==> src/rtl/issue_rat_redeemer_pkg.sv <==
// rtl/issue_rat_redeemer_pkg.sv - shared widths, depth and entry type for the RAT redeemer
package issue_rat_redeemer_pkg;

    localparam int PRF_W = 6;
    localparam int FGR_W = 4;
    localparam int DEPTH = 16;
    localparam int IDX_W = $clog2(DEPTH);
    localparam int PTR_W = IDX_W + 1;

    typedef struct packed {
        logic [PRF_W-1:0] prf;
        logic [FGR_W-1:0] fgr;
        logic             spec;
        logic             live;
    } rat_entry_t;

    // Pointers carry a wrap bit above the index so full and empty are distinguishable.
    function automatic logic ptr_full(input logic [PTR_W-1:0] wr, input logic [PTR_W-1:0] rd);
        return (wr[IDX_W-1:0] == rd[IDX_W-1:0]) && (wr[IDX_W] != rd[IDX_W]);
    endfunction

endpackage

==> src/rtl/issue_rat_redeemer_outreg.sv <==
// rtl/issue_rat_redeemer_outreg.sv - single-entry valid/ready register feeding the freelist
module issue_rat_redeemer_outreg
    import issue_rat_redeemer_pkg::*;
(
    input  logic             clk,
    input  logic             reset,
    input  logic             i_load,
    input  logic [PRF_W-1:0] i_data,
    input  logic             i_ready,
    output logic             o_can_load,
    output logic             o_valid,
    output logic [PRF_W-1:0] o_data
);

    logic             valid_q, valid_d;
    logic [PRF_W-1:0] data_q,  data_d;

    assign o_can_load = !valid_q || i_ready;

    always_comb begin
        valid_d = valid_q;
        data_d  = data_q;
        if (i_load) begin
            valid_d = 1'b1;
            data_d  = i_data;
        end else if (valid_q && i_ready) begin
            valid_d = 1'b0;
        end
    end

    always_ff @(posedge clk or posedge reset) begin
        if (reset) begin
            valid_q <= 1'b0;
            data_q  <= '0;
        end else begin
            valid_q <= valid_d;
            data_q  <= data_d;
        end
    end

    assign o_valid = valid_q;
    assign o_data  = data_q;

endmodule

==> src/rtl/issue_rat_redeemer.sv <==
// rtl/issue_rat_redeemer.sv - in-order queue of displaced PRFs redeemed once their FGR commits
// Optional ISSUE_RAT_REDEEMER_ENQ_BYPASS_EN lets a full queue accept when its head pops.
module issue_rat_redeemer
    import issue_rat_redeemer_pkg::*;
(
    input  logic             clk,
    input  logic             reset,
    input  logic [PRF_W-1:0] i_enq_prf,
    input  logic [FGR_W-1:0] i_enq_fgr,
    input  logic             i_enq_speculative,
    input  logic             i_enq_valid,
    output logic             o_enq_ready,
    input  logic [FGR_W-1:0] i_commit_fgr,
    input  logic             i_commit_valid,
    input  logic [FGR_W-1:0] i_abandon_fgr,
    input  logic             i_abandon_valid,
    input  logic             i_retire_valid,
    output logic             o_retire_ready,
    output logic [PRF_W-1:0] o_redeemed_prf,
    output logic             o_redeemed_valid,
    input  logic             i_redeemed_ready
);

    rat_entry_t       entries_q [DEPTH];
    rat_entry_t       entries_d [DEPTH];
    logic [PTR_W-1:0] wr_ptr_q, wr_ptr_d;
    logic [PTR_W-1:0] rd_ptr_q, rd_ptr_d;

    logic             empty, full;
    rat_entry_t       head;
    logic             head_drop, retire_fire, pop, enq_fire, out_can_load;
    logic [IDX_W-1:0] wr_idx;

    assign wr_idx = wr_ptr_q[IDX_W-1:0];
    assign empty  = (wr_ptr_q == rd_ptr_q);
    assign full   = ptr_full(wr_ptr_q, rd_ptr_q);
    assign head   = entries_q[rd_ptr_q[IDX_W-1:0]];

    // Killed entries drain from the head on their own; they never reach the freelist.
    assign head_drop      = !empty && !head.live;
    assign o_retire_ready = !empty && head.live && !head.spec && out_can_load;
    assign retire_fire    = i_retire_valid && o_retire_ready;
    assign pop            = head_drop || retire_fire;

`ifdef ISSUE_RAT_REDEEMER_ENQ_BYPASS_EN
    assign o_enq_ready = !full || pop;
`else
    assign o_enq_ready = !full;
`endif

    assign enq_fire = i_enq_valid && o_enq_ready;

    always_comb begin
        entries_d = entries_q;
        for (int i = 0; i < DEPTH; i++) begin
            if (i_commit_valid && entries_q[i].live && (entries_q[i].fgr == i_commit_fgr)) begin
                entries_d[i].spec = 1'b0;
            end
            // Applied after commit so a simultaneous abandon of the same FGR kills the entry.
            if (i_abandon_valid && (entries_q[i].fgr == i_abandon_fgr)) begin
                entries_d[i].live = 1'b0;
            end
        end
        if (enq_fire) begin
            entries_d[wr_idx].prf  = i_enq_prf;
            entries_d[wr_idx].fgr  = i_enq_fgr;
            entries_d[wr_idx].spec = i_enq_speculative &&
                                     !(i_commit_valid && (i_commit_fgr == i_enq_fgr));
            entries_d[wr_idx].live = !(i_abandon_valid && (i_abandon_fgr == i_enq_fgr));
        end
    end

    always_comb begin
        wr_ptr_d = wr_ptr_q;
        rd_ptr_d = rd_ptr_q;
        if (enq_fire) begin
            wr_ptr_d = wr_ptr_q + PTR_W'(1);
        end
        if (pop) begin
            rd_ptr_d = rd_ptr_q + PTR_W'(1);
        end
    end

    always_ff @(posedge clk or posedge reset) begin
        if (reset) begin
            wr_ptr_q <= '0;
            rd_ptr_q <= '0;
            for (int i = 0; i < DEPTH; i++) begin
                entries_q[i] <= '0;
            end
        end else begin
            wr_ptr_q <= wr_ptr_d;
            rd_ptr_q <= rd_ptr_d;
            for (int i = 0; i < DEPTH; i++) begin
                entries_q[i] <= entries_d[i];
            end
        end
    end

    issue_rat_redeemer_outreg u_outreg (
        .clk        (clk),
        .reset      (reset),
        .i_load     (retire_fire),
        .i_data     (head.prf),
        .i_ready    (i_redeemed_ready),
        .o_can_load (out_can_load),
        .o_valid    (o_redeemed_valid),
        .o_data     (o_redeemed_prf)
    );

endmodule

==> config.mk <==
export PLATFORM = asap7
export DESIGN_NAME = issue_rat_redeemer
export DESIGN_NICKNAME = d
export VERILOG_FILES = /design/src/rtl/issue_rat_redeemer_pkg.sv /design/src/rtl/issue_rat_redeemer_outreg.sv /design/src/rtl/issue_rat_redeemer.sv
export SDC_FILE = /design/constraint.sdc
export NUM_CORES = 1
export LEC_CHECK = 0
export BUFFER_PORTS_ARGS = -buffer_cell BUFx2_ASAP7_75t_R
export CAP_MARGIN = 20
export CORE_MARGIN = 1
export CORE_UTILIZATION = 40
export CORNER = TC
export CTS_CLUSTER_SIZE = 40
export DETAILED_ROUTE_END_ITERATION = 8
export PLACE_DENSITY = 0.62
export REMOVE_ABC_BUFFERS = 1
export SYNTH_ARGS = -nofsm -noshare
export SYNTH_HDL_FRONTEND = slang
export SYNTH_HIERARCHICAL = 1
export SYNTH_MINIMUM_KEEP_SIZE = 0
export SYNTH_SLANG_ARGS = --single-unit
==> constraint.sdc <==
# times in ps, capacitances in fF
create_clock -name clk -period 1345 [get_ports clk]
set_input_delay 201.75 -clock clk [delete_from_list [all_inputs] [get_ports clk]]
set_output_delay 201.75 -clock clk [all_outputs]
set_load 1 [all_outputs]
==> asap7_excerpts/config.mk <==
# From asap7/config.mk (excerpt)
# The design's config.mk overrides what is set with ?=.
export DONT_USE_CELLS          = *x1p*_ASAP7* *xp*_ASAP7*
export DONT_USE_CELLS          += SDF* ICG*
export IO_PLACER_H             ?= M4
export IO_PLACER_V             ?= M5
export MIN_ROUTING_LAYER       ?= M2
export MIN_CLK_ROUTING_LAYER   ?= M4
export MAX_ROUTING_LAYER       ?= M7
==> asap7_excerpts/tech.lef <==
# From asap7/lef/asap7_tech_1x_201209.lef (excerpt)
LAYER M1
  TYPE ROUTING ;
  DIRECTION VERTICAL ;
  PITCH 0.036 ;
  WIDTH 0.018 ;
END M1
LAYER M2
  TYPE ROUTING ;
  DIRECTION HORIZONTAL ;
  WIDTH 0.018 ;
  PITCH 0.045 0.036 ;
END M2
LAYER M3
  TYPE ROUTING ;
  DIRECTION VERTICAL ;
  PITCH 0.036 ;
  WIDTH 0.018 ;
END M3
LAYER M4
  TYPE ROUTING ;
  DIRECTION HORIZONTAL ;
  PITCH 0.048 ;
  WIDTH 0.024 ;
END M4
LAYER M5
  TYPE ROUTING ;
  DIRECTION VERTICAL ;
  PITCH 0.048 ;
  WIDTH 0.024 ;
END M5
LAYER M6
  TYPE ROUTING ;
  DIRECTION HORIZONTAL ;
  PITCH 0.064 ;
  WIDTH 0.032 ;
END M6
LAYER M7
  TYPE ROUTING ;
  DIRECTION VERTICAL ;
  PITCH 0.064 ;
  WIDTH 0.032 ;
  TYPE ROUTING ;
  DIRECTION VERTICAL ;
END M7
# From asap7/lef/asap7sc7p5t_28_R_1x_220121a.lef (excerpt)
SITE asap7sc7p5t
  CLASS CORE ;
  SIZE 0.054 BY 0.270 ;
END asap7sc7p5t
==> asap7_excerpts/setRC.tcl <==
# From asap7/setRC.tcl (excerpt)
# Resistance in kohm and capacitance in fF, per um of wire. Final timing uses extracted values instead.
set_layer_rc -layer M2 -resistance 4.62311E-02 -capacitance 1.84542E-01
set_layer_rc -layer M3 -resistance 3.63251E-02 -capacitance 1.53955E-01
set_layer_rc -layer M4 -resistance 2.03083E-02 -capacitance 1.89434E-01
set_layer_rc -layer M5 -resistance 1.93005E-02 -capacitance 1.71593E-01
set_layer_rc -layer M6 -resistance 1.18619E-02 -capacitance 1.76146E-01
set_layer_rc -layer M7 -resistance 1.25311E-02 -capacitance 1.47030E-01
set_wire_rc -signal -resistance 3.23151E-02 -capacitance 1.73323E-01
set_wire_rc -clock -resistance 5.13971E-02 -capacitance 1.44549E-01
==> asap7_excerpts/cells.lib <==
/* An excerpt, not the whole library; the values are those that the flow read. It holds, for a
   selection of cell families, the type with the most total area after synthesis (run 1). It also
   covers part of the worst setup path after layout (run 1). Some of that path's arcs have their
   delay table, with only the index points near the path's slews and loads. Where several tables fit
   an arc's edges, the slowest sets its delay; tables that set no delay on this path are left out.
   All files have the units and conditions of the first. Other cells, attributes and tables are
   omitted. */
/* asap7/lib/NLDM/asap7sc7p5t_INVBUF_RVT_TT_nldm_220122.lib.gz */
library (asap7sc7p5t_INVBUF_RVT_TT_nldm_211120) {
  delay_model : table_lookup;
  capacitive_load_unit (1,ff);
  leakage_power_unit : "1pW";
  time_unit : "1ps";
  voltage_unit : "1V";
  nom_temperature : 25;
  nom_voltage : 0.7;
  operating_conditions (PVT_0P7V_25C) {
    process : 1;
    temperature : 25;
    voltage : 0.7;
  }
  lu_table_template (delay_template_7x7_x1) {
    variable_1 : input_net_transition;
    variable_2 : total_output_net_capacitance;
  }
  cell (BUFx2_ASAP7_75t_R) {
    area : 0.0729;
    leakage_power () {
      value : 136.426;
    }
    pin (Y) {
      direction : output;
      function : "A";
      timing () {
        related_pin : "A";
        timing_sense : positive_unate;
        timing_type : combinational;
        cell_rise (delay_template_7x7_x1) {
          index_1 ("10, 20, 40");
          index_2 ("1.44, 2.88");
          values ( \
            "18.9382, 22.2233", \
            "22.2077, 25.515", \
            "27.6291, 31.04" \
          );
        }
      }
    }
    pin (A) {
      direction : input;
      capacitance : 0.534279;
    }
  }
}
/* asap7/lib/NLDM/asap7sc7p5t_OA_RVT_TT_nldm_211120.lib.gz */
library (asap7sc7p5t_OA_RVT_TT_nldm_211120) {
  lu_table_template (delay_template_7x7_x1) {
    variable_1 : input_net_transition;
    variable_2 : total_output_net_capacitance;
  }
  cell (OA211x2_ASAP7_75t_R) {
    area : 0.11664;
    pin (Y) {
      direction : output;
      function : "(A1 * B * C) + (A2 * B * C)";
      timing () {
        related_pin : "C";
        timing_sense : positive_unate;
        timing_type : combinational;
        when : "(A1 * A2 * B)";
        cell_fall (delay_template_7x7_x1) {
          index_1 ("40, 80, 160");
          index_2 ("1.44, 2.88");
          values ( \
            "49.774, 53.8421", \
            "64.0913, 68.2256", \
            "86.499, 91.0953" \
          );
        }
      }
    }
    pin (A1) {
      direction : input;
      capacitance : 0.488092;
    }
    pin (A2) {
      direction : input;
      capacitance : 0.516908;
    }
    pin (B) {
      direction : input;
      capacitance : 0.393812;
    }
    pin (C) {
      direction : input;
      capacitance : 0.404454;
    }
  }
  cell (OA21x2_ASAP7_75t_R) {
    area : 0.10206;
    leakage_power () {
      value : 177.822;
    }
    pin (Y) {
      direction : output;
      function : "(A1 * B) + (A2 * B)";
    }
    pin (A1) {
      direction : input;
      capacitance : 0.554684;
    }
    pin (A2) {
      direction : input;
      capacitance : 0.584891;
    }
    pin (B) {
      direction : input;
      capacitance : 0.572654;
    }
  }
}
/* asap7/lib/NLDM/asap7sc7p5t_SEQ_RVT_TT_nldm_220123.lib */
library (asap7sc7p5t_SEQ_RVT_TT_nldm_220123) {
  lu_table_template (delay_template_7x7) {
    variable_1 : input_net_transition;
    variable_2 : total_output_net_capacitance;
  }
  cell (DFFASRHQNx1_ASAP7_75t_R) {
    area : 0.37908;
    leakage_power () {
      value : 288.555;
    }
    pin (QN) {
      direction : output;
      function : "IQN";
      timing () {
        related_pin : "CLK";
        timing_sense : non_unate;
        timing_type : rising_edge;
        cell_rise (delay_template_7x7) {
          index_1 ("5, 10, 20, 40");
          index_2 ("5.76, 11.52, 23.04");
          values ( \
            "79.1087, 103.387, 149.391", \
            "80.8384, 105.117, 151.12", \
            "84.197, 108.496, 154.343", \
            "89.7751, 114.05, 160.054" \
          );
        }
      }
    }
    pin (CLK) {
      direction : input;
      capacitance : 0.462899;
    }
    pin (D) {
      direction : input;
      capacitance : 0.561679;
    }
    pin (RESETN) {
      direction : input;
      capacitance : 0.73979;
    }
    pin (SETN) {
      direction : input;
      capacitance : 1.07945;
    }
    ff (IQN,IQNN) {
      clear : "!SETN";
      clocked_on : "CLK";
      next_state : "!D";
      preset : "!RESETN";
    }
  }
}
/* asap7/lib/NLDM/asap7sc7p5t_SIMPLE_RVT_TT_nldm_211120.lib.gz */
library (asap7sc7p5t_SIMPLE_RVT_TT_nldm_211120) {
  lu_table_template (delay_template_7x7_x1) {
    variable_1 : input_net_transition;
    variable_2 : total_output_net_capacitance;
  }
  cell (AND3x1_ASAP7_75t_R) {
    area : 0.08748;
    pin (Y) {
      direction : output;
      function : "(A * B * C)";
      timing () {
        related_pin : "C";
        timing_sense : positive_unate;
        timing_type : combinational;
        cell_fall (delay_template_7x7_x1) {
          index_1 ("10, 20, 40");
          index_2 ("1.44, 2.88, 5.76");
          values ( \
            "19.7513, 24.6789, 34.1354", \
            "23.1757, 28.1149, 37.596", \
            "28.7748, 33.8401, 43.3522" \
          );
        }
      }
    }
    pin (A) {
      direction : input;
      capacitance : 0.589755;
    }
    pin (B) {
      direction : input;
      capacitance : 0.553015;
    }
    pin (C) {
      direction : input;
      capacitance : 0.55229;
    }
  }
  cell (NAND2x1_ASAP7_75t_R) {
    area : 0.08748;
    leakage_power () {
      value : 91.2355;
    }
    pin (Y) {
      direction : output;
      function : "(!A) + (!B)";
    }
    pin (A) {
      direction : input;
      capacitance : 0.990183;
    }
    pin (B) {
      direction : input;
      capacitance : 0.990331;
    }
  }
  cell (NOR2x1_ASAP7_75t_R) {
    area : 0.08748;
    pin (Y) {
      direction : output;
      function : "(!A * !B)";
      timing () {
        related_pin : "A";
        timing_sense : negative_unate;
        timing_type : combinational;
        cell_rise (delay_template_7x7_x1) {
          index_1 ("5, 10, 20");
          index_2 ("0.72, 1.44, 2.88");
          values ( \
            "9.49606, 12.3667, 18.0219", \
            "11.0345, 13.9278, 19.6124", \
            "13.4771, 16.6966, 22.4117" \
          );
        }
      }
    }
    pin (A) {
      direction : input;
      capacitance : 1.00136;
    }
    pin (B) {
      direction : input;
      capacitance : 1.01718;
    }
  }
  cell (XNOR2x2_ASAP7_75t_R) {
    area : 0.16038;
    leakage_power () {
      value : 236.537;
    }
    pin (Y) {
      direction : output;
      function : "(A * B) + (!A * !B)";
    }
    pin (A) {
      direction : input;
      capacitance : 0.972655;
    }
    pin (B) {
      direction : input;
      capacitance : 0.940348;
    }
  }
}
[Cells and area after synthesis (run 1), for the excerpt's cell types]
Cells by type
  DFFASRHQNx1: count 209, area of all instances 79.228 um^2
  OA21x2: count 176, area of all instances 17.963 um^2
  NAND2x1: count 188, area of all instances 16.446 um^2
  XNOR2x2: count 65, area of all instances 10.425 um^2
  OA211x2: count 64, area of all instances 7.465 um^2
  BUFx2: count 73, area of all instances 5.322 um^2
  AND3x1: count 32, area of all instances 2.799 um^2
  NOR2x1: count 5, area of all instances 0.437 um^2
  types not in the excerpt (26): count 429, area of all instances 41.845 um^2
  all cells: count 1241, area of all instances 181.929 um^2

[Worst setup path after layout (run 1), arc by arc]
Loads are pin plus wire capacitance. Wire resistance can move a delay away from a plain table lookup.
Launch
  path kind: register to output
  clock arrival at the launching flip-flop: 81.3 ps
Arcs
  DFFASRHQNx1: pins CLK to QN, edges rise to rise, input wire delay 0.0 ps, input transition 16.2 ps, load capacitance 17.46 fF, arc delay 129.6 ps
  INVx1: pins A to Y, edges rise to fall, input wire delay 1.2 ps, input transition 169.7 ps, load capacitance 15.54 fF, arc delay 108.3 ps
  OA211x2: pins C to Y, edges fall to fall, input wire delay 2.5 ps, input transition 141.8 ps, load capacitance 0.68 fF, arc delay 79.0 ps
  OR3x1: pins C to Y, edges fall to fall, input wire delay 0.1 ps, input transition 16.9 ps, load capacitance 0.65 fF, arc delay 30.1 ps
  AND3x1: pins C to Y, edges fall to fall, input wire delay 0.1 ps, input transition 13.5 ps, load capacitance 1.75 fF, arc delay 21.9 ps
  NOR2x1: pins A to Y, edges fall to rise, input wire delay 0.2 ps, input transition 16.8 ps, load capacitance 0.44 fF, arc delay 11.5 ps
  OA211x2: pins B to Y, edges rise to rise, input wire delay 0.0 ps, input transition 10.9 ps, load capacitance 2.68 fF, arc delay 31.7 ps
  BUFx2: pins A to Y, edges rise to rise, input wire delay 0.7 ps, input transition 20.0 ps, load capacitance 1.15 fF, arc delay 21.5 ps
End of the path
  arrival time: 519.8 ps
  required time: 1143.2 ps
  path slack: 623.5 ps

==> results of run 1 <==
-- worst max path at each step --
stage                            from        endpoint  slack (ps)  cells after the start
after floorplan           rd_ptr_q[0]  o_retire_ready         553                      5
after global placement    rd_ptr_q[2]  o_retire_ready         720                      7
after detailed placement  rd_ptr_q[2]  o_retire_ready         717                      7
after CTS                 rd_ptr_q[2]  o_retire_ready         628                      7
after global routing      rd_ptr_q[2]  o_retire_ready         610                      7
final                     rd_ptr_q[2]  o_retire_ready         623                      7
-- area by class of cell --
| type | instances | area, um^2 | share of cell area |
|---|---|---|---|
| Clock buffer | 23 | 5.69 | 0.0290 |
| Clock inverter | 1 | 0.0729 | 0.000372 |
| Inverter | 93 | 4.16 | 0.0212 |
| Multi-Input combinational cell | 839 | 90.3 | 0.461 |
| Sequential cell | 209 | 79.2 | 0.404 |
| Tap cell | 156 | 4.55 | 0.0232 |
| Tie cell | 209 | 9.14 | 0.0466 |
| Timing Repair Buffer | 39 | 2.92 | 0.0149 |
-- placed cells by master, fill, tap and decap left out, types with 13 or more instances in the layout --
cell	synthesis	final
DFFASRHQNx1	209	209
TIEHIx1	2	209
NAND2x1	188	188
OA21x2	176	176
INVx1	92	91
XNOR2x2	65	65
XOR2x2	64	64
OA211x2	64	64
OR3x1	48	48
AO21x1	48	48
OR2x2	40	40
BUFx2	73	36
AND3x1	32	32
AND2x2	22	22
OAI21x1	20	20
OR5x1	14	14
AND5x1	14	14
OR4x1	13	13
-- per-stage QoR --
stage	util	power (W)	setup WS, ps	instances	hold slack (ps)
2_1_floorplan	-	0.000874	553	1350	66.9
3_3_place_gp	0.425	0.000932	720	1545	69.5
3_5_place_dp	0.425	0.000937	717	1545	69.4
4_1_cts	0.437	0.00109	628	1569	68.9
5_1_grt	0.437	0.00113	610	1569	71.2
6_report	0.437	0.00109	623	1569	68.8
-- metal layers --
metal / vias up / track usage
M1: 4254 / -
M2: 7024 / 0.227
M3: 691 / 0.186
M4: 38 / 0.0129
M7: - / 0
M6: 0 / 0
M5: 0 / 0.00910
-- flip-flops by register name (all words and copies together) (netlist names) --
name and flops:
entries_q 192, wr_ptr_q 5, rd_ptr_q 5, u_outreg/o_valid 1
u_outreg/o_data 6
-- cells by family (layout without fill, tap and decap cells) --
| logic type | Yosys count | in the layout | share of synthesized area |
|---|---|---|---|
| compound gates | 321 | 321 | 0.186 |
| flops | 209 | 209 | 0.435 |
| xor+xnor | 129 | 129 | 0.114 |
| buf+inv | 191 | 156 | 0.0679 |
| simple gates | 389 | 389 | 0.196 |
| other cells | 2 | 209 | 0.000481 |
-- worst max-delay path: stages, from the launching register on --
cell and delay, ps:
DFFASRHQNx1 130, INVx1 108, OA211x2 79, OR3x1 30
AND3x1 22, NOR2x1 11, OA211x2 32, BUFx2 22
-- power by group through the flow --
stage / Combinational (W) / Sequential (W) / Clock (W)
after global placement: 0.000516 / 0.000416 / 0
after CTS: 0.000523 / 0.000412 / 0.000156
after floorplan: 0.000452 / 0.000423 / 0
final: 0.000523 / 0.000412 / 0.000155
after global routing: 0.000547 / 0.000418 / 0.000162
after detailed placement: 0.000521 / 0.000416 / 0
==> flow_summary.json, run 1 <==
{
  "route.m4.wl_um": 329,
  "setup_viol": 0,
  "arrival_ps": 520,
  "tightest_slew_ps": 246,
  "nets": 1431,
  "pwr-share-clk": 0.142,
  "worst_r2r_endpoint": "entries_q[13]",
  "synth_ff_type": "DFFASRHQNx1",
  "gp_congestion": 0.558,
  "drv_cap": 0,
  "track_usage": 0.0895,
  "wl_um": 4050,
  "clock.fmax_mhz": 1390,
  "fp-row-count": 78,
  "setup_tns_ps": 0,
  "cts.htree.levels": 1,
  "synthArstFlopShare": 1.00,
  "postRouteAntennaNets": 0,
  "timing.rr.start": "rd_ptr_q[0]",
  "dieArea_um2": 544,
  "clockBufferDepth": 3,
  "crit_fanout": 24,
  "min_from": "u_outreg/o_data[4]",
  "grt_pass1_wl_um": 6140,
  "first_pass_iters": 3,
  "drv_slew": 0,
  "grt_pass1_vias": 10500,
  "num-fill-cells": 2200,
  "numPortBuffers": 34,
  "layout_min_cycle_time_ps": 722,
  "crit_type": "flop to output pin",
  "top_layer": "M5",
  "area_delta_synth_final_pct": 7.74,
  "fin_crit_sh": 0.536,
  "p_seq_frac": 0.378,
  "numCtsBuffers": 14,
  "ys_ff_latch": 209,
  "critPathCaptureType": "output pin",
  "synth.distinct_cells": 34,
  "drt-wirelength-per-cell_um": 2.58,
  "power_switching_w": 0.000369,
  "outcome": "completed",
  "cts.sinks": 209,
  "required_ps": 1143,
  "core_um2": 448,
  "rsz0062_at_grt": "false",
  "ys_warn_count": 33,
  "wl_m3_um": 2030,
  "synthCells": 1241,
  "drt_drc_violations_left": 0,
  "power_switching_share": 0.339,
  "layout-drive-gt1-share": 0.362,
  "cts_setup_buffers": 0,
  "p_leak_nw": 128,
  "netlist.area_leader.share": 0.435,
  "min_to": "u_outreg/o_data[4]",
  "postCtsHoldBufs": 0,
  "start_util": 0.406,
  "synth.most_common_cell": "DFFASRHQNx1",
  "holdPathStages": 2,
  "antenna_cells": 0,
  "yosysTopAreaCell": "DFFASRHQNx1",
  "wl_m2_um": 1630,
  "grt.overflow.total": 0,
  "num_vias": 12000,
  "path_clk_slew_ps": 17,
  "grt_max_degree": 95,
  "clk_latency_ps": 82,
  "io_pins": 35,
  "drtIter0Drc": 228,
  "fp.dieW_um": 23.3,
  "clock-skew-final_ps": 7.19,
  "timing.reg2reg.setup_slack_ps": 752,
  "min_path_type": "flop to flop",
  "powerDensity_mw_per_mm2": 5560,
  "start_kind": "flop",
  "dpl.hpwl_um": 2630,
  "place_area_um2": 190,
  "avgSynthCellArea_um2": 0.147,
  "fin_area_um2": 196,
  "root_buffer": "BUFx8",
  "tritoncts": "built",
  "internal_power_w": 0.000720,
  "yosys-top-cells-count": "DFFASRHQNx1, NAND2x1, OA21x2",
  "finalHoldViolations": 0,
  "syn_area_um2": 182,
  "via_per_inst": 7.65,
  "relSlewSlack": 0.233,
  "cts_resized": 0,
  "reg2regPathDepth": 8,
  "synth-seq-area-share": 0.435,
  "die-height_um": 23.3,
  "peakVddDrop_uv": 2070,
  "p_comb_frac": 0.480,
  "synth.area.top_cells": "DFFASRHQNx1, OA21x2, NAND2x1, XNOR2x2, XOR2x2"
}
(Power assumes the default switching activity.)
==> run 2: changes to the inputs <==
--- a/config.mk
+++ b/config.mk
@@ -5,6 +5,7 @@
 export SDC_FILE = /design/constraint.sdc
 export NUM_CORES = 1
 export LEC_CHECK = 0
+export ABC_AREA = 1
 export BUFFER_PORTS_ARGS = -buffer_cell BUFx2_ASAP7_75t_R
 export CAP_MARGIN = 20
 export CORE_MARGIN = 1
@@ -12,7 +13,7 @@
 export CORNER = TC
 export CTS_CLUSTER_SIZE = 40
 export DETAILED_ROUTE_END_ITERATION = 8
-export PLACE_DENSITY = 0.62
+export PLACE_DENSITY = 0.65
 export REMOVE_ABC_BUFFERS = 1
 export SYNTH_ARGS = -nofsm -noshare
 export SYNTH_HDL_FRONTEND = slang
==> constraint.sdc (replaced) <==
# times in ps, capacitances in fF
create_clock -name clk -period 640 [get_ports clk]
set_input_delay 96 -clock clk [delete_from_list [all_inputs] [get_ports clk]]
set_output_delay 96 -clock clk [all_outputs]
set_load 1 [all_outputs]
==> flow_summary.json, run 2 <==
{
  "grt.overflow.total": 0,
  "first_pass_iters": 4,
  "power_switching_share": 0.368,
  "numCtsBuffers": 13,
  "start_kind": "flop",
  "synthCells": 1204,
  "pwr-share-clk": 0.132,
  "crit_chain": "BUFx3 > NOR2x1 > OA21x2 > OAI21x1 > AOI21x1 > NOR2x2 > NOR2x2 > BUFx2",
  "synth.distinct_cells": 38,
  "cts.sinks": 209,
  "tritoncts": "built",
  "wl_um": 3870,
  "largest-register": "entries_q",
  "required_ps": 544,
  "cts_setup_buffers": 0,
  "postRouteAntennaNets": 0,
  "cts_resized": 0,
  "antenna_cells": 0,
  "clock-skew-final_ps": 7.76,
  "dieArea_um2": 548,
  "synth.most_common_cell": "DFFASRHQNx1",
  "nets": 1395,
  "clock.fmax_mhz": 1830,
  "route.m4.wl_um": 351,
  "root_buffer": "BUFx8",
  "wl_m3_um": 1960,
  "ys_warn_count": 33,
  "synth-seq-area-share": 0.433,
  "crit_type": "flop to output pin",
  "numPortBuffers": 34,
  "place_inst": 1509,
  "postCtsHoldBufs": 0,
  "avgSynthCellArea_um2": 0.152,
  "dpl.hpwl_um": 2500,
  "total_power_w": 0.00227,
  "area_delta_synth_final_pct": 7.29,
  "num_vias": 11700,
  "relSlewSlack": 0.332,
  "fin_area_um2": 197,
  "p_leak_nw": 121,
  "grt_max_degree": 133,
  "start_util": 0.408,
  "syn_area_um2": 183,
  "layout-drive-gt1-share": 0.256,
  "fp-row-count": 78,
  "multi_input_area_um2": 92.6,
  "netlist.area_leader.share": 0.433,
  "rsz0062_at_grt": "false",
  "ys_ff_latch": 209,
  "arrival_ps": 450,
  "yosysTopAreaCell": "DFFASRHQNx1",
  "p_seq_frac": 0.386,
  "final_cells": 1532,
  "grt_pass1_wl_um": 5980,
  "clockBufferDepth": 3,
  "fp.dieW_um": 23.4,
  "finalHoldViolations": 0,
  "outcome": "completed",
  "tightest_slew_ps": 214,
  "io_pins": 35,
  "cpMaxStageDelayCell": "DFFASRHQNx1",
  "clk_latency_ps": 83,
  "synth_ff_type": "DFFASRHQNx1",
  "yosys-top-cells-count": "DFFASRHQNx1, AO21x1, XOR2x2",
  "fin_crit_sh": 0.852,
  "power_switching_w": 0.000834,
  "register_area_um2": 79.2,
  "p_comb_frac": 0.482,
  "drt_drc_violations_left": 0,
  "drt-wirelength-per-cell_um": 2.53,
  "core_um2": 449,
  "wl_m2_um": 1490,
  "cts.htree.levels": 1,
  "drv_slew": 0,
  "drtIter0Drc": 345,
  "min_path_type": "input pin to flop",
  "place_area_um2": 191,
  "powerDensity_mw_per_mm2": 11500,
  "layout_min_cycle_time_ps": 546,
  "synth.area.top_cells": "DFFASRHQNx1, XOR2x2, AO21x1, NOR2x1, OA21x2",
  "via_per_inst": 7.62,
  "max_stage_delay_ps": 107,
  "track_usage": 0.0840,
  "drv_cap": 0,
  "internal_power_w": 0.00143,
  "largest_register_ffs": 192,
  "peakVddDrop_uv": 5470,
  "layout_common_cells": "DFFASRHQNx1, TIEHIx1, AO21x1",
  "cpMostUsedCell": "NOR2x2",
  "path_clk_slew_ps": 16,
  "setup_viol": 0,
  "critPathCaptureType": "output pin",
  "gp_congestion": 0.569,
  "crit_fanout": 51,
  "grt_pass1_vias": 10400,
  "num-fill-cells": 2154,
  "synthArstFlopShare": 1.00,
  "die-height_um": 23.4
}
run 2: final timing paths:
kind / startpoint / endpoint / slack (ps) / cells after the start
hold / removal: i_redeemed_ready / u_outreg/o_valid / 25 / 2
hold reg to reg: u_outreg/o_data[0] / u_outreg/o_data[0] / 56 / 1
max in group asynchronous: reset / entries_q[171] / 381 / 4
setup reg to reg: rd_ptr_q[0] / u_outreg/o_valid / 140 / 9
min in group asynchronous: reset / u_outreg/o_data[0] / 26 / 2
setup / recovery: rd_ptr_q[0] / o_retire_ready / 94 / 8
run 2: kinds of logic (layout without fill, tap and decap cells):
| group | Yosys count | after routing | synth area share |
|---|---|---|---|
| compound gates | 355 | 355 | 0.201 |
| xor+xnor | 145 | 145 | 0.127 |
| buf+inv | 148 | 113 | 0.0615 |
| flops | 209 | 209 | 0.433 |
| other cells | 2 | 209 | 0.000478 |
| simple gates | 345 | 345 | 0.178 |
run 2: worst max-delay path: cells and delay by family (launching register included):
| family | cells | cell delay, ps |
|---|---|---|
| AND/OR/NAND/NOR | 3 | 70 |
| buffers and inverters | 2 | 111 |
| flip-flops | 1 | 107 |
| AO/OA/AOI/OAI | 3 | 69 |
run 2: cell type report:
cell class	instances	area share
clock buffer	21	0.0255
clock inverter	1	0.000742
inverter	52	0.0125
multi-input combinational	845	0.471
sequential	209	0.403
tap	156	0.0231
tie	209	0.0465
timing repair buffer	39	0.0172
run 2: per-layer routing:
metal | share of wire | GRT usage
M2 | 0.38 | 0.208
M3 | 0.51 | 0.175
M4 | 0.091 | 0.0108
M5 | 0.019 | 0.0145
M6 | 0 | 0
M7 | 0 | 0
run 2: power by group through the flow:
stage / sequential, W / combinational [W] / clock [W]
floorplan: 0.000876 / 0.000946 / 0
global placement: 0.000884 / 0.00108 / 0
global route: 0.000889 / 0.00115 / 0.000314
finish: 0.000876 / 0.00109 / 0.000300
detailed placement: 0.000883 / 0.00109 / 0
CTS: 0.000876 / 0.00109 / 0.000303
run 2: per-stage QoR:
step                      TNS [ps]  setup slack [ps]  hold slack (ps)   util
after global routing             0              71.3             21.1  0.437
after CTS                        0              93.2             21.0  0.437
after global placement           0               143             57.2  0.425
final                            0              94.5             25.4  0.437
after detailed placement         0               138             57.6  0.425
after floorplan              -1968             -9.74             55.2      -
==> run 3: changes to the inputs <==
--- a/config.mk
+++ b/config.mk
@@ -5,7 +5,6 @@
 export SDC_FILE = /design/constraint.sdc
 export NUM_CORES = 1
 export LEC_CHECK = 0
-export ABC_AREA = 1
 export BUFFER_PORTS_ARGS = -buffer_cell BUFx2_ASAP7_75t_R
 export CAP_MARGIN = 20
 export CORE_MARGIN = 1
@@ -14,6 +13,7 @@
 export CTS_CLUSTER_SIZE = 40
 export DETAILED_ROUTE_END_ITERATION = 8
 export PLACE_DENSITY = 0.65
+export RECOVER_POWER = 25
 export REMOVE_ABC_BUFFERS = 1
 export SYNTH_ARGS = -nofsm -noshare
 export SYNTH_HDL_FRONTEND = slang
==> flow_summary.json, run 3 (same netlist as run 1, synthesis figures left out) <==
{
  "tritoncts": "built",
  "critPathCaptureType": "output pin",
  "start_util": 0.406,
  "drtIter0Drc": 319,
  "postRouteAntennaNets": 0,
  "rsz0062_at_grt": "false",
  "violations": "max-capacitance violations, max-slew violations",
  "hold_ws_ps": 22.3,
  "dpl.hpwl_um": 2650,
  "clockBufferDepth": 3,
  "cts.htree.levels": 1,
  "first_pass_iters": 4,
  "grt.overflow.total": 0,
  "timing.reg2reg.setup_slack_ps": 168,
  "track_usage": 0.0890,
  "setup_viol": 0,
  "clock.fmax_mhz": 1840,
  "relSlewSlack": -1.65,
  "outcome": "finished with violations",
  "cts_resized": 0,
  "cts_setup_buffers": 0,
  "nets": 1438,
  "dieArea_um2": 544,
  "grt_max_degree": 116,
  "powerDensity_mw_per_mm2": 11700,
  "tightest_slew_ps": 849,
  "gp_congestion": 0.573,
  "layout_min_cycle_time_ps": 544,
  "fin_crit_sh": 0.849,
  "route.m4.wl_um": 387,
  "drv_slew": 93,
  "start_kind": "flop",
  "wl_m2_um": 1570,
  "worst_r2r_endpoint": "entries_q[67]",
  "numPortBuffers": 34,
  "num_vias": 12100,
  "peakVddDrop_uv": 4160,
  "timing.rr.start": "rd_ptr_q[3]",
  "via_per_inst": 7.68,
  "postCtsHoldBufs": 0,
  "wl_um": 4020,
  "required_ps": 544,
  "reg2regPathDepth": 8,
  "setup_tns_ps": 0,
  "die-height_um": 23.3,
  "arrival_ps": 448,
  "largest-register": "entries_q",
  "clk_latency_ps": 84,
  "largest_register_ffs": 192,
  "drt_drc_violations_left": 0,
  "p_leak_nw": 129,
  "clock-skew-final_ps": 8.68,
  "drt-wirelength-per-cell_um": 2.55,
  "crit_type": "flop to output pin",
  "wl_m3_um": 2010,
  "layout-drive-gt1-share": 0.365,
  "grt_pass1_vias": 10600,
  "crit_fanout": 23,
  "grt_pass1_wl_um": 6090,
  "numCtsBuffers": 14,
  "core_um2": 448,
  "path_clk_slew_ps": 19,
  "drv_cap": 1,
  "fp-row-count": 78,
  "cts.sinks": 209,
  "fp.dieW_um": 23.3,
  "min_path_type": "input pin to async pin",
  "layout_common_cells": "DFFASRHQNx1, TIEHIx1, NAND2x1",
  "root_buffer": "BUFx8",
  "finalHoldViolations": 0,
  "antenna_cells": 0,
  "area_delta_synth_final_pct": 8.16,
  "io_pins": 35
}
run 3: area by class of cell:
type | count | area (um^2)
fillers | 2182 | 251
multi-input cells | 839 | 90.3
flip-flops and latches | 209 | 79.2
tie cells | 209 | 9.14
clock buffers | 20 | 5.23
well taps | 156 | 4.55
inverters | 93 | 4.11
repair buffers | 46 | 3.63
clock inverters | 4 | 0.612
run 3: per-layer routing:
metal,up-vias,part of all wire,global-route usage
M1,4268,-,-
M2,7071,0.39,0.227
M3,726,0.50,0.184
M4,44,0.096,0.0124
M5,0,0.014,0.00925
M6,0,0,0
M7,-,0,0
run 3: worst max-delay path, cell delays in order (launching register included):
cell	delay, ps
DFFASRHQNx1	63
BUFx3	42
INVx1	68
OA211x2	70
OR3x1	30
AND3x1	22
NOR2x1	12
OA211x2	31
BUFx2	21
run 3: report_power, final:
group	switching, W	internal (W)	leakage [nW]	total, W
Sequential	0.000176	0.000680	38.9	0.000856
Combinational	0.000464	0.000652	81.6	0.00112
Clock	0.000146	0.000175	8.65	0.000321
Total	0.000786	0.00151	129	0.00229
run 3: through the flow:
stage          power, W   util  setup WS [ps]  instance area, um^2  instances
3_3_place_gp    0.00196  0.426            183                  191       1552
4_1_cts         0.00229  0.439           97.9                  197       1576
5_1_grt         0.00237  0.439           78.2                  197       1576
6_report        0.00229  0.439           96.3                  197       1576
3_5_place_dp    0.00197  0.426            175                  191       1552
2_1_floorplan   0.00184      -           -139                  183       1350
run 3: worst max-delay path by stage:
stage               depth (start not counted)  slack [ps]        start              to
detailed placement                          7         175  rd_ptr_q[3]   entries_q[61]
global route                                3          78        reset   entries_q[40]
floorplan                                   7        -139  rd_ptr_q[0]   entries_q[61]
finish                                      8          96  rd_ptr_q[2]  o_retire_ready
global placement                            7         183  rd_ptr_q[3]   entries_q[61]
CTS                                         8          98  rd_ptr_q[2]  o_retire_ready
